`src/rtl/blink_sched_pkg.sv`:
```
// rtl/blink_sched_pkg.sv - shared state and source encodings for the blink scheduler
package blink_sched_pkg;

    typedef enum logic [2:0] {
        IDLE  = 3'd0,
        ISSUE = 3'd1,
        WAIT  = 3'd2,
        FLUSH = 3'd3,
        GAP   = 3'd4
    } state_t;

    localparam logic [1:0] SRC_NONE = 2'd0;
    localparam logic [1:0] SRC_OK   = 2'd1;
    localparam logic [1:0] SRC_ERR  = 2'd2;
    localparam logic [1:0] SRC_ALM  = 2'd3;

endpackage

```
`src/rtl/sched_prio_enc.sv`:
```
// rtl/sched_prio_enc.sv - fixed-priority encoder, ALARM over ERR over OK
module sched_prio_enc
    import blink_sched_pkg::*;
(
    input  logic [2:0] pending,
    output logic [1:0] grant,
    output logic       valid
);

    // pending is {alarm, err, ok}
    always_comb begin
        grant = SRC_NONE;
        valid = 1'b1;
        if (pending[2]) begin
            grant = SRC_ALM;
        end else if (pending[1]) begin
            grant = SRC_ERR;
        end else if (pending[0]) begin
            grant = SRC_OK;
        end else begin
            valid = 1'b0;
        end
    end

endmodule

```
`src/rtl/blink_scheduler.sv`:
```
// rtl/blink_scheduler.sv - request latch, priority grant and pattern sequencing for the blink engine
module blink_scheduler
    import blink_sched_pkg::*;
#(
    parameter logic [4:0]  OK_ON          = 5'd5,
    parameter logic [4:0]  OK_OFF         = 5'd5,
    parameter logic [2:0]  OK_REP         = 3'd2,
    parameter logic [4:0]  ERR_ON         = 5'd2,
    parameter logic [4:0]  ERR_OFF        = 5'd2,
    parameter logic [2:0]  ERR_REP        = 3'd3,
    parameter logic [4:0]  ALM_ON         = 5'd10,
    parameter logic [4:0]  ALM_OFF        = 5'd10,
    parameter logic [2:0]  ALM_REP        = 3'd7,
    parameter logic [31:0] GAP_CYCLES     = 32'd2400000,
    parameter logic [31:0] TIMEOUT_CYCLES = 32'd600000000,
    parameter logic        PREEMPT        = 1'b1
) (
    input  logic       CLK,
    input  logic       RST,
    input  logic       REQ_OK,
    input  logic       REQ_ERR,
    input  logic       REQ_ALARM,
    input  logic       BLINK_DONE,
    output logic       BLINK_GO,
    output logic       BLINK_RST,
    output logic [4:0] BLINK_ON,
    output logic [4:0] BLINK_OFF,
    output logic [2:0] BLINK_REPEAT,
    output logic       BUSY,
    output logic [1:0] ACTIVE,
    output logic       ERR_TIMEOUT
);

    state_t      state;
    logic [2:0]  pend;
    logic [31:0] wd_cnt;
    logic [31:0] gap_cnt;
    logic [1:0]  grant;
    logic        grant_valid;
    logic        issue_now;
    logic [2:0]  grant_clr;
    logic [2:0]  req_vec;
    logic        gap_last;
    logic        wd_last;
    logic        preempt;
    logic [4:0]  pat_on;
    logic [4:0]  pat_off;
    logic [2:0]  pat_rep;

    sched_prio_enc u_prio_enc (
        .pending (pend),
        .grant   (grant),
        .valid   (grant_valid)
    );

    assign req_vec   = {REQ_ALARM, REQ_ERR, REQ_OK};
    assign BUSY      = (state != IDLE);
    assign gap_last  = (GAP_CYCLES == 32'd0) || (gap_cnt == GAP_CYCLES - 32'd1);
    assign wd_last   = (wd_cnt == TIMEOUT_CYCLES - 32'd1);
    assign preempt   = PREEMPT && pend[2] && (ACTIVE != SRC_ALM);
    // The grant is taken on the edge into ISSUE so GO and the pattern appear together.
    assign issue_now = ((state == IDLE) || (state == FLUSH)) && grant_valid;

    always_comb begin
        grant_clr = 3'b000;
        if (issue_now) begin
            case (grant)
                SRC_OK:  grant_clr = 3'b001;
                SRC_ERR: grant_clr = 3'b010;
                SRC_ALM: grant_clr = 3'b100;
                default: grant_clr = 3'b000;
            endcase
        end
    end

    always_comb begin
        pat_on  = OK_ON;
        pat_off = OK_OFF;
        pat_rep = OK_REP;
        case (grant)
            SRC_ERR: begin
                pat_on  = ERR_ON;
                pat_off = ERR_OFF;
                pat_rep = ERR_REP;
            end
            SRC_ALM: begin
                pat_on  = ALM_ON;
                pat_off = ALM_OFF;
                pat_rep = ALM_REP;
            end
            default: ;
        endcase
    end

    always_ff @(posedge CLK) begin
        if (RST) begin
            state        <= IDLE;
            pend         <= 3'b000;
            wd_cnt       <= 32'd0;
            gap_cnt      <= 32'd0;
            BLINK_GO     <= 1'b0;
            BLINK_RST    <= 1'b0;
            BLINK_ON     <= 5'd0;
            BLINK_OFF    <= 5'd0;
            BLINK_REPEAT <= 3'd0;
            ACTIVE       <= SRC_NONE;
            ERR_TIMEOUT  <= 1'b0;
        end else begin
            // A request in the grant cycle survives the clear and is serviced again.
            pend      <= (pend & ~grant_clr) | req_vec;
            BLINK_GO  <= 1'b0;
            BLINK_RST <= 1'b0;

            if (issue_now) begin
                state        <= ISSUE;
                BLINK_GO     <= 1'b1;
                ACTIVE       <= grant;
                BLINK_ON     <= pat_on;
                BLINK_OFF    <= pat_off;
                BLINK_REPEAT <= pat_rep;
            end else begin
                case (state)
                    IDLE: ;
                    ISSUE: begin
                        state  <= WAIT;
                        wd_cnt <= 32'd0;
                    end
                    WAIT: begin
                        wd_cnt <= wd_cnt + 32'd1;
                        if (BLINK_DONE) begin
                            state   <= GAP;
                            gap_cnt <= 32'd0;
                            wd_cnt  <= 32'd0;
                        end else if (preempt) begin
                            state     <= FLUSH;
                            BLINK_RST <= 1'b1;
                        end else if (wd_last) begin
                            state       <= GAP;
                            gap_cnt     <= 32'd0;
                            BLINK_RST   <= 1'b1;
                            ERR_TIMEOUT <= 1'b1;
                        end
                    end
                    FLUSH: begin
                        state  <= IDLE;
                        ACTIVE <= SRC_NONE;
                    end
                    GAP: begin
                        gap_cnt <= gap_cnt + 32'd1;
                        if (gap_last) begin
                            state  <= IDLE;
                            ACTIVE <= SRC_NONE;
                        end
                    end
                    default: begin
                        state  <= IDLE;
                        ACTIVE <= SRC_NONE;
                    end
                endcase
            end
        end
    end

endmodule

```
`config.mk`:
```
export PLATFORM = ihp-sg13g2
export DESIGN_NAME = blink_scheduler
export DESIGN_NICKNAME = d
export VERILOG_FILES = /design/src/rtl/blink_sched_pkg.sv /design/src/rtl/sched_prio_enc.sv /design/src/rtl/blink_scheduler.sv
export SDC_FILE = /design/constraint.sdc
export NUM_CORES = 1
export LEC_CHECK = 0
export ABC_AREA = 1
export BUFFER_PORTS_ARGS = -buffer_cell sg13g2_buf_4
export CAP_MARGIN = 15
export CORE_ASPECT_RATIO = 0.6
export CORE_MARGIN = 22
export CORE_UTILIZATION = 30
export DETAILED_ROUTE_END_ITERATION = 6
export PLACE_DENSITY = 0.42
export SLEW_MARGIN = 20
export SYNTH_ARGS = -nofsm -noshare
export SYNTH_HDL_FRONTEND = slang
export SYNTH_SLANG_ARGS = --single-unit
```
`constraint.sdc`:
```
create_clock -name CLK -period 2.1 [get_ports CLK]
set_input_delay 0.105 -clock CLK [delete_from_list [all_inputs] [get_ports CLK]]
set_output_delay 0.105 -clock CLK [all_outputs]
set_load 0.02 [all_outputs]
```
`ihp-sg13g2_excerpts/config.mk`:
```
# Some lines of ihp-sg13g2/config.mk
# A value set with ?= is a default, which the design's own settings replace.
export DONT_USE_CELLS += \
sg13g2_lgcp_1 \
sg13g2_sighold \
sg13g2_slgcp_1 \
sg13g2_dfrbp_2
export MIN_ROUTING_LAYER    ?= Metal2
export MAX_ROUTING_LAYER    ?= Metal5
```
`ihp-sg13g2_excerpts/tech.lef`:
```
# Some lines of ihp-sg13g2/lef/sg13g2_tech.lef
LAYER Metal2
  TYPE ROUTING ;
  DIRECTION VERTICAL ;
  PITCH 0.48 ;
  WIDTH 0.20 ;
END Metal2
LAYER Metal3
  TYPE ROUTING ;
  DIRECTION HORIZONTAL ;
  PITCH 0.42 ;
  WIDTH 0.20 ;
END Metal3
LAYER Metal4
  TYPE ROUTING ;
  DIRECTION VERTICAL ;
  PITCH 0.48 ;
  WIDTH 0.20 ;
END Metal4
LAYER Metal5
  TYPE ROUTING ;
  DIRECTION HORIZONTAL ;
  PITCH 0.42 ;
  WIDTH 0.20 ;
END Metal5
# Some lines of ihp-sg13g2/lef/sg13g2_stdcell.lef
SITE CoreSite
  CLASS CORE ;
  SIZE 0.48 BY 3.78 ;
END CoreSite
```
`ihp-sg13g2_excerpts/setRC.tcl`:
```
# Some lines of ihp-sg13g2/setRC.tcl
# Resistance in kohm and capacitance in pF, per um of wire. Final timing uses extracted values instead.
set_layer_rc -layer Metal2 -resistance 2.53519E-03 -capacitance 1.69121E-04
set_layer_rc -layer Metal3 -resistance 1.54329E-03 -capacitance 1.82832E-04
set_layer_rc -layer Metal4 -resistance 6.31424E-04 -capacitance 1.66454E-04
set_layer_rc -layer Metal5 -resistance 6.84051E-04 -capacitance 8.57431E-05
set_wire_rc -signal -resistance 2.07259E-03 -capacitance 1.73072E-04
set_wire_rc -clock -resistance 2.48603E-03 -capacitance 1.44812E-04
```
`ihp-sg13g2_excerpts/cells.lib`:
```
/* Parts of the Liberty data used for synthesis and timing (excerpt, values as in the source).
   Cells: for some kinds of gate, the type with the most total area after synthesis. It also covers
   part of the worst setup path after synthesis. Delay tables are given for some arcs of that path.
   The other tables are samples, cut to their first index points. Everything else is left out. */
/* ihp-sg13g2/lib/sg13g2_stdcell_typ_1p20V_25C.lib */
library (sg13g2_stdcell_typ_1p20V_25C) {
  delay_model : table_lookup;
  capacitive_load_unit (1,pf);
  leakage_power_unit : "1pW";
  time_unit : "1ns";
  voltage_unit : "1V";
  nom_temperature : 25;
  nom_voltage : 1.2;
  operating_conditions (sg13g2_stdcell_typ_1p20V_25C) {
    process : 1;
    temperature : 25;
    voltage : 1.2;
  }
  power_lut_template (POWER_7x7ds1) {
    variable_1 : input_transition_time;
    variable_2 : total_output_net_capacitance;
  }
  lu_table_template (TIMING_DELAY_7x7ds1) {
    variable_1 : input_net_transition;
    variable_2 : total_output_net_capacitance;
  }
  power_lut_template (passive_POWER_7x1ds1) {
    variable_1 : input_transition_time;
  }
  cell (sg13g2_dfrbpq_1) {
    area : 48.9888;
    cell_leakage_power : 510.516;
    pin (Q) {
      direction : "output";
      function : "IQ";
      max_capacitance : 0.3;
      timing () {
        related_pin : "CLK";
        timing_sense : non_unate;
        timing_type : rising_edge;
        cell_rise (TIMING_DELAY_7x7ds1) {
          index_1 ("0.0186, 0.0966, 0.174, 0.3294, 0.6408, 1.263, 2.5074");
          index_2 ("0.001, 0.0234, 0.039, 0.0648, 0.108, 0.18, 0.3");
          values ( \
            "0.156312, 0.221556, 0.264872, 0.336742, 0.456284, 0.655461, 0.98727", \
            "0.193883, 0.259702, 0.303134, 0.374646, 0.494267, 0.693571, 1.02603", \
            "0.219552, 0.28525, 0.328671, 0.400172, 0.519756, 0.718981, 1.05283", \
            "0.258003, 0.323679, 0.367198, 0.438686, 0.558207, 0.75734, 1.0894", \
            "0.313349, 0.378983, 0.422406, 0.494019, 0.613563, 0.812697, 1.14462", \
            "0.389671, 0.455303, 0.498808, 0.570266, 0.689911, 0.889149, 1.22102", \
            "0.492522, 0.55849, 0.601935, 0.673454, 0.793027, 0.992345, 1.32417" \
          );
        }
      }
    }
    pin (CLK) {
      direction : "input";
      capacitance : 0.00276968;
      internal_power () {
        rise_power (passive_POWER_7x1ds1) {
          index_1 ("0.0186, 0.0966, 0.174");
          values ( \
            "0.0110468, 0.0106605, 0.0106869" \
          );
        }
      }
    }
    pin (D) {
      direction : "input";
      capacitance : 0.00141962;
    }
    pin (RESET_B) {
      direction : "input";
      capacitance : 0.00508666;
    }
    ff (IQ,IQN) {
      clear : "RESET_B'";
      clocked_on : "CLK";
      next_state : "D";
    }
  }
  cell (sg13g2_inv_1) {
    area : 5.4432;
    cell_leakage_power : 63.0032;
    pin (Y) {
      direction : "output";
      function : "!(A)";
      max_capacitance : 0.3;
    }
    pin (A) {
      direction : "input";
      capacitance : 0.00286745;
    }
  }
  cell (sg13g2_nand2_1) {
    area : 7.2576;
    cell_leakage_power : 81.2456;
    pin (Y) {
      direction : "output";
      function : "!(A*B)";
      max_capacitance : 0.3;
      timing () {
        related_pin : "A";
        timing_sense : negative_unate;
        timing_type : combinational;
        cell_fall (TIMING_DELAY_7x7ds1) {
          index_1 ("0.0186, 0.0966, 0.174, 0.3294, 0.6408, 1.263, 2.5074");
          index_2 ("0.001, 0.0234, 0.039, 0.0648, 0.108, 0.18, 0.3");
          values ( \
            "0.0301493, 0.124142, 0.187883, 0.29313, 0.469409, 0.762919, 1.25192", \
            "0.0529312, 0.165599, 0.230177, 0.335584, 0.511926, 0.805905, 1.2946", \
            "0.0657727, 0.201198, 0.27019, 0.377409, 0.55381, 0.84744, 1.33675", \
            "0.083334, 0.257155, 0.338092, 0.455491, 0.636576, 0.930417, 1.41947", \
            "0.108238, 0.339725, 0.442995, 0.58445, 0.789091, 1.09727, 1.58804", \
            "0.142924, 0.458353, 0.594399, 0.778627, 1.03151, 1.38982, 1.91688", \
            "0.191579, 0.617376, 0.80621, 1.05328, 1.38733, 1.84044, 2.47157" \
          );
        }
      }
    }
    pin (A) {
      direction : "input";
      capacitance : 0.00288593;
    }
    pin (B) {
      direction : "input";
      capacitance : 0.00297812;
    }
  }
  cell (sg13g2_nor2_1) {
    area : 7.2576;
    cell_leakage_power : 82.9235;
    pin (Y) {
      direction : "output";
      function : "!(A+B)";
      max_capacitance : 0.3;
      internal_power () {
        related_pin : "B";
        rise_power (POWER_7x7ds1) {
          index_1 ("0.0186, 0.0966");
          index_2 ("0.001, 0.0234");
          values ( \
            "0.00214703, 0.00254861", \
            "0.00206685, 0.00230515" \
          );
        }
      }
    }
    pin (A) {
      direction : "input";
      capacitance : 0.00304068;
    }
    pin (B) {
      direction : "input";
      capacitance : 0.00291906;
    }
  }
  cell (sg13g2_nor3_1) {
    area : 9.072;
    pin (Y) {
      direction : "output";
      function : "!(A+B+C)";
      max_capacitance : 0.3;
      timing () {
        related_pin : "C";
        timing_sense : negative_unate;
        timing_type : combinational;
        cell_rise (TIMING_DELAY_7x7ds1) {
          index_1 ("0.0186, 0.0966, 0.174, 0.3294, 0.6408, 1.263, 2.5074");
          index_2 ("0.001, 0.0234, 0.039, 0.0648, 0.108, 0.18, 0.3");
          values ( \
            "0.05497, 0.255903, 0.392517, 0.618077, 0.995398, 1.62475, 2.67217", \
            "0.079928, 0.28532, 0.42247, 0.648649, 1.02742, 1.6559, 2.70405", \
            "0.0963977, 0.315647, 0.452484, 0.678887, 1.0568, 1.68655, 2.73439", \
            "0.11943, 0.375461, 0.516709, 0.74326, 1.12112, 1.75048, 2.79877", \
            "0.152682, 0.473243, 0.633798, 0.873176, 1.25466, 1.88333, 2.93113", \
            "0.200094, 0.611651, 0.809913, 1.09075, 1.50509, 2.14683, 3.19143", \
            "0.268871, 0.802406, 1.05985, 1.41127, 1.91209, 2.6306, 3.7215" \
          );
        }
      }
    }
    pin (A) {
      direction : "input";
      capacitance : 0.00301098;
    }
    pin (B) {
      direction : "input";
      capacitance : 0.00302226;
    }
    pin (C) {
      direction : "input";
      capacitance : 0.00289876;
    }
  }
}
```
### Word level (Yosys, flattened, before mapping)

Cells that the tools add are included.

| storage, ports and cells | value |
|---|---|
| input bits | 6 |
| register bits after elaboration | 83 |

| operators by class | value |
|---|---|
| multiplexer cells | 28 |
| bitwise gates (word level) | 8 |
| equality and inequality tests | 18 |
| add/sub/neg operators | 2 |
| reduce and logical (&&, ||, !) cells | 16 |

Operators with widths:

| kind | count |
|---|---|
| $mux W32 | 4 |
| $pmux W32 S2 | 2 |
| $add A32 B1 Y32 const B | 2 |
| $eq A32 B22 Y1 const B | 1 |
| $eq A32 B30 Y1 const B | 1 |
| $mux W3 | 5 |
| $pmux W3 S4 | 1 |
| $ne A3 B3 Y1 const B | 3 |
| $pmux W3 S3 | 1 |
| $mux W1 | 8 |
| $mux W2 | 4 |
| $pmux W4 S2 | 1 |
| $eq A3 B2 Y1 const B | 2 |
| $ne A2 B2 Y1 const B | 3 |
| $pmux W3 S2 | 1 |
| $reduce_and A3 Y1 | 2 |
| $ne A5 B5 Y1 const B | 1 |
| $not A1 Y1 | 5 |
| $reduce_and A5 Y1 | 1 |
| $eq A2 B2 Y1 const B | 2 |
| $ne A4 B4 Y1 const B | 1 |
| $pmux W2 S2 | 1 |
| $reduce_and A2 Y1 | 2 |
| $reduce_and A4 Y1 | 1 |
| 15 further kinds | 17 |

### Longest topological paths before layout

| depth | value |
|---|---|
| depth after elaboration | 9 |
| depth in mapped cells | 18 |

### Cells and area by module

A second synthesis with hierarchy kept.

| second synthesis, totals | value |
|---|---|
| cells, all modules | 519 |
| area, all modules | 7485.9 um2 |

By module, submodules not included:

| module | sequential area each (um2) | times used | area an instance (um2) | cells an instance |
|---|---|---|---|---|
| blink_scheduler | 3870.1 | 1 | 7429.7 | 512 |
| sched_prio_enc | 0.0 | 1 | 56.2 | 7 |

### Worst setup path before layout

No wires, ideal clock.

| timing | value |
|---|---|
| kind | reg2reg |
| start | register wd_cnt[5] |
| end | register wd_cnt[31] |
| arrival time | 1528 ps |
| library setup time | 122 ps |
| stages on the path, launching flop included | 19 |
| slack | 451 ps |
| path through | dfrbpq_1 nand2_2 nor2_1 nand2_2 nor2_2 nand2_2 nor3_1 nand4_1 nor3_2 nand2_2 nor2_2 nand2_1 nor2_2 nand2_1 nor2b_2 inv_1 nor2_2 nor2_1 nor2_1 |

| between the ends | value |
|---|---|
| cells in the longest elaborated chain, start to end | 3 |

Ends and longest elaborated chain:

| element | RTL line | source |
|---|---|---|
| from (decl) | blink_scheduler.sv:36 | `logic [31:0] wd_cnt;` |
| from (signal assigned) | blink_scheduler.sv:129 | `wd_cnt <= wd_cnt + 32'd1;` |
| $add A32 B1 Y32 | blink_scheduler.sv:129 |  |
| $mux W32 | blink_scheduler.sv:130 | `if (BLINK_DONE) begin` |
| $pmux W32 S2 | blink_scheduler.sv:122 | `case (state)` |

Every way passes these cells.
A chain may end at the register's enable or synchronous reset.

### Worst setup path after layout

| timing | value |
|---|---|
| start | register wd_cnt[1] |
| end | register gap_cnt[27] |

| between the ends | value |
|---|---|
| cells in the longest elaborated chain, start to end | 3 |

Ends and longest elaborated chain:

| element | RTL line | source |
|---|---|---|
| $eq A32 B30 Y1 | blink_scheduler.sv:59 | `assign wd_last = (wd_cnt == TIMEOUT_CYCLES - 32'd1);` |
| $ne A3 B3 Y1 (no source line) | n/a |  |
| $reduce_and A4 Y1 (no source line) | n/a |  |
| to (signal assigned) | blink_scheduler.sv:149 | `gap_cnt <= gap_cnt + 32'd1;` |
| to (decl) | blink_scheduler.sv:37 | `logic [31:0] gap_cnt;` |

Every way passes these cells.

### The excerpt's cells in the synthesized netlist

Instances and area:

| cell type | count | area of all instances (um2) |
|---|---|---|
| dfrbpq_1 | 79 | 3870.1 |
| nor2_1 | 78 | 566.1 |
| nand2_1 | 77 | 558.8 |
| inv_1 | 77 | 419.1 |
| nor3_1 | 44 | 399.2 |
| other types (21) | 179 | 1787.2 |
| total | 534 | 7600.5 |

### Cell delays on the worst setup path before layout

No wires, ideal clock.

| start of the path | value |
|---|---|
| kind | reg2reg |
| launch clock arrival | 0.0000 ns |

Arc by arc:

| cell type | pins | edge in and out | input transition (ns) | output load (pF) | arc delay (ns) |
|---|---|---|---|---|---|
| dfrbpq_1 | CLK to Q | rise to rise | 0.0000 | 0.0110 | 0.1764 |
| nand2_2 | A to Y | rise to fall | 0.0555 | 0.0061 | 0.0500 |
| nor2_1 | A to Y | fall to rise | 0.0375 | 0.0060 | 0.0770 |
| nand2_2 | B to Y | rise to fall | 0.0698 | 0.0205 | 0.0952 |
| nor2_2 | B to Y | fall to rise | 0.0770 | 0.0092 | 0.0751 |
| nand2_2 | A to Y | rise to fall | 0.0652 | 0.0086 | 0.0590 |
| nor3_1 | C to Y | fall to rise | 0.0460 | 0.0029 | 0.0809 |
| nand4_1 | A to Y | rise to fall | 0.0802 | 0.0140 | 0.1850 |
| nor3_2 | C to Y | fall to rise | 0.1902 | 0.0115 | 0.1395 |
| nand2_2 | A to Y | rise to fall | 0.1304 | 0.0084 | 0.0750 |
| nor2_2 | B to Y | fall to rise | 0.0559 | 0.0059 | 0.0571 |
| nand2_1 | A to Y | rise to fall | 0.0512 | 0.0083 | 0.0729 |
| nor2_2 | B to Y | fall to rise | 0.0644 | 0.0082 | 0.0675 |
| nand2_1 | A to Y | rise to fall | 0.0591 | 0.0055 | 0.0629 |
| nor2b_2 | A to Y | fall to rise | 0.0559 | 0.0118 | 0.0745 |
| inv_1 | A to Y | rise to fall | 0.0722 | 0.0055 | 0.0474 |
| nor2_2 | B to Y | fall to rise | 0.0332 | 0.0060 | 0.0506 |
| nor2_1 | B to Y | rise to fall | 0.0452 | 0.0031 | 0.0347 |
| nor2_1 | A to Y | fall to rise | 0.0264 | 0.0014 | 0.0467 |

| at the end point | value |
|---|---|
| arrival time | 1.5275 ns |
| data required time | 1.9784 ns |
| slack | 0.4509 ns |

==> parameters.txt <==
Parameter                              Value

Status
  Outcome ... complete, but fails checks
  Violated checks ... max-fanout violations

Clock tree
  Clock tree from TritonCTS ... done
  TritonCTS sink count ... 79
  Clock root buffer master ... buf_8
  Register clock-pin slew on the reported worst setup and hold paths ... ~0.030 ns
  H-Tree Level Count ... 4
  Clock tree buffer depth ... 2
  Latest clock arrival within the worst-skew pair ... roughly 0.30 ns
  TritonCTS buffer count ... 17

Floorplan
  I/O Pins ... 25
  Overall die area ... 41700 um2
  Initial standard-cell utilization of the core ... a little under a third
  Die width ... ~250 um
  Placeable core area ... roughly 25000 um2
  Die Span Y ... around 170 um
  Number of placement rows ... 32
  Well-Tap Cells ... 0

Layout
  Most common cell after layout, fill and taps aside ... tiehi
  Filler Cells Inserted ... between 1500 and 2000
  Ratio of cells with drive above 1 in the final layout ... between 10% and 20%
  Post-layout nets ... a little under 700
  Highest-count cells in the layout ignoring fill and taps ... tiehi, nor2_1, dfrbpq_1, inv_1, nand2_1
  Final design area excluding fillers ... around 9400 um2
  Non-Filler Instances ... approximately 670
  Post-synthesis to final-layout area growth ... 24.3%
  Number of antenna cells inserted ... 0

Critical path
  Crit path max fanout ... 5
  Kind of cell adding the most delay to the critical path ... simple AND/OR/NAND/NOR gates
  Startpoint Class ... flip-flop
  Most frequent cell on the critical path ... nand2_2
  Endpoint class of the critical path ... flip-flop
  Worst Path Required ... 2.27 ns
  WP buf/inv ... 1
  Master of the slowest instance on the critical path ... nor3_2
  Start-to-end type of the worst setup path ... flip-flop to flip-flop
  Data arrival, critical path ... roughly 2.1 ns
  Cell-by-cell listing of the critical path ... nand2_2 > nor2_2 > nand2_2 > buf_1 > nor2_1 > nand2_1 > nand2_2 > nand4_1 > nor3_2 > nand4_1 > nor3_2 > nand3_1 > o21ai_1 > a21oi_1
  Slowest Stage Delay on Critical Path ... 0.27 ns

Logic synthesis
  Flip-flop and latch count after synthesis ... 79
  Top-area cell type share of the netlist area ... between 50% and 60%
  Cells taking the most area after synthesis ... dfrbpq_1, nor2_1, nand2_1
  Syn Std Cell Area ... 7600 um2
  Total number of yosys warnings ... 1
  Number of distinct library cells after synthesis ... 26
  Leading register cell type out of synthesis ... dfrbpq_1
  Avg Cell Area, Syn ... roughly 14 um2
  Gate count of the mapped netlist ... 534
  Cell type with the largest total area after synthesis ... dfrbpq_1
  Portion of the post-synthesis area used by sequential elements ... 50.9%

Routing
  Via density ... roughly 5.4
  Average wire per standard cell ... roughly 23 um
  DR vias ... between 3000 and 4000
  Count of routing violations after the opening detailed-route iteration ... approximately 120
  Pre-antenna DRT Iters ... 5
  Final routed DRC violation total ... 0
  Routed Antenna Nets ... 0
  Final routed wirelength across all metal layers ... ~16 mm

Job
  Max-capacitance violation count ... 0

Timing
  Pin slew with the least headroom to its limit ... around 0.37 ns
  Min cycle time layout ... approximately 2 ns
  Number of max-slew violations in the final report ... 0
  Post-layout worst setup margin ... 0.147 ns
  Hold violation count in the final report ... 0
  Maximum operating frequency ... about 510 MHz
  Setup total negative slack ... 0 ns
  Number of setup violations in the final report ... 0
  Worst slew margin relative to its limit ... 85.1%
  Maximum clock skew at final layout ... roughly 0.0053 ns
  Pins over their fanout limit ... 1
  Final clock period utilization by the worst path ... 93.0%

Global routing
  Total track usage ... around 5.2%
  Grt ovf ... 0
  Maximum number of pins on one net before global-route repair ... 17
  Number of antenna violations at the first check in global routing ... 0
  Vias in the first global route ... ~3900
  First-pass GRT wire length ... approximately 25 mm

Power and ir drop
  Share of power burned in the clock network ... 41.6%
  Fraction of power consumed by sequential logic ... 52.8%
  Net switching power ... roughly 0.00067 W
  Static leakage ... ~990 nW
  Max VDD drop ... roughly 5400 uV
  Internal Power ... between 0.003 and 0.004 W
  PD cells ... 419 nW/um2
  Fraction of power consumed by combinational cells ... under 10%
  Switching Share ... 16.9%

Placement
  Cell area reported after detailed placement ... around 8500 um2
  Weighted congestion reported at the end of routability-driven placement ... between 0.5 and 0.6
  Place WS ... between 0.15 and 0.2 ns
  Post-detailed-placement half-perimeter wirelength ... 12.7 mm
  Number of instances in the placed design ... 639
  IO buf count ... 22

Min path
  Class of the tightest hold or removal check ... input port to flip-flop
synthesized netlist by cell type (5+ instances only):
cell,instances
o21ai_1,20
a221oi_1,9
nor2_1,78
nand4_1,14
nor4_1,10
nand2_1,77
nor2b_1,8
nor3_2,5
nor2_2,7
and2_1,5
buf_1,18
a21oi_1,33
dfrbpq_1,79
nand3_1,24
nor3_1,44
nand2_2,10
inv_1,77
area by class of cell:
class | count | area, um2 | share of cell area, %
inverter | 79 | 439 | 4.65
tie | 81 | 588 | 6.22
timing repair buffer | 61 | 646 | 6.84
clock buffer | 17 | 749 | 7.93
clock inverter | 1 | 5.44 | 0.0576
multi-input combinational | 354 | 3140 | 33.3
sequential | 79 | 3880 | 41.0
registers in the layout (all words and copies together) (netlist names):
register / cells
gap_cnt: 32
BLINK_RST: 1
BLINK_OFF: 1
ERR_TIMEOUT: 1
BLINK_GO: 1
pend: 3
ACTIVE: 2
BLINK_REPEAT: 3
wd_cnt: 32
state: 3
power by group through the flow:
stage	registers (W)	logic [W]	clock network, W
global placement	0.00211	0.000218	0
CTS	0.00209	0.000221	0.00168
floorplan	0.00211	0.000118	0
global route	0.00209	0.000248	0.00175
finish	0.00209	0.000222	0.00165
detailed placement	0.00211	0.000216	0
repair_timing:
item                       CTS  global route
setup buffers                0            11
gates resized for setup      0            10
hold endpoints to repair     4             0
setup endpoints to repair    0            16
hold buffers                 4             0
per-stage QoR:
step	total power, W	hold WS [ns]	util (%)
2_1_floorplan	0.00223	0.200	-
3_3_place_gp	0.00232	0.271	34.3
3_5_place_dp	0.00232	0.274	34.3
4_1_cts	0.00399	0.140	37.6
5_1_grt	0.00408	0.147	38.1
6_report	0.00396	0.153	38.1
routing by layer:
metal   global-route usage, %  wire length [um]  vias up
Metal4                      0                62        0
Metal3                   11.7              9700       17
Metal1                      -                 -     1998
Metal2                   8.81              5850     1605
Metal5                      0                 0        -
tightest hold or removal path, stage by stage:
cell and delay (ns):
buf_4 0.07, nor2_1 0.03, nand2_1 0.05, and2_1 0.09, a21oi_1 0.06
kinds of logic (layout without fill, tap and decap cells):
family / count (synthesis) / count (layout) / synth area share [%]
buf+inv: 99 / 158 / 7.81
flops: 79 / 79 / 50.9
other cells: 2 / 81 / 0.191
simple gates: 289 / 289 / 32.5
compound gates: 65 / 65 / 8.55
worst paths after layout:
kind	depth (start not counted)	startpoint	slack (ns)	end
worst max-delay path	14	wd_cnt[1]	0.15	gap_cnt[27]
worst max register to register	14	wd_cnt[1]	0.15	gap_cnt[27]
worst min-delay path	5	BLINK_DONE	0.15	state[1]
worst min register to register	1	gap_cnt[23]	0.29	gap_cnt[23]
Note: power is estimated with default switching activity, not from simulation.
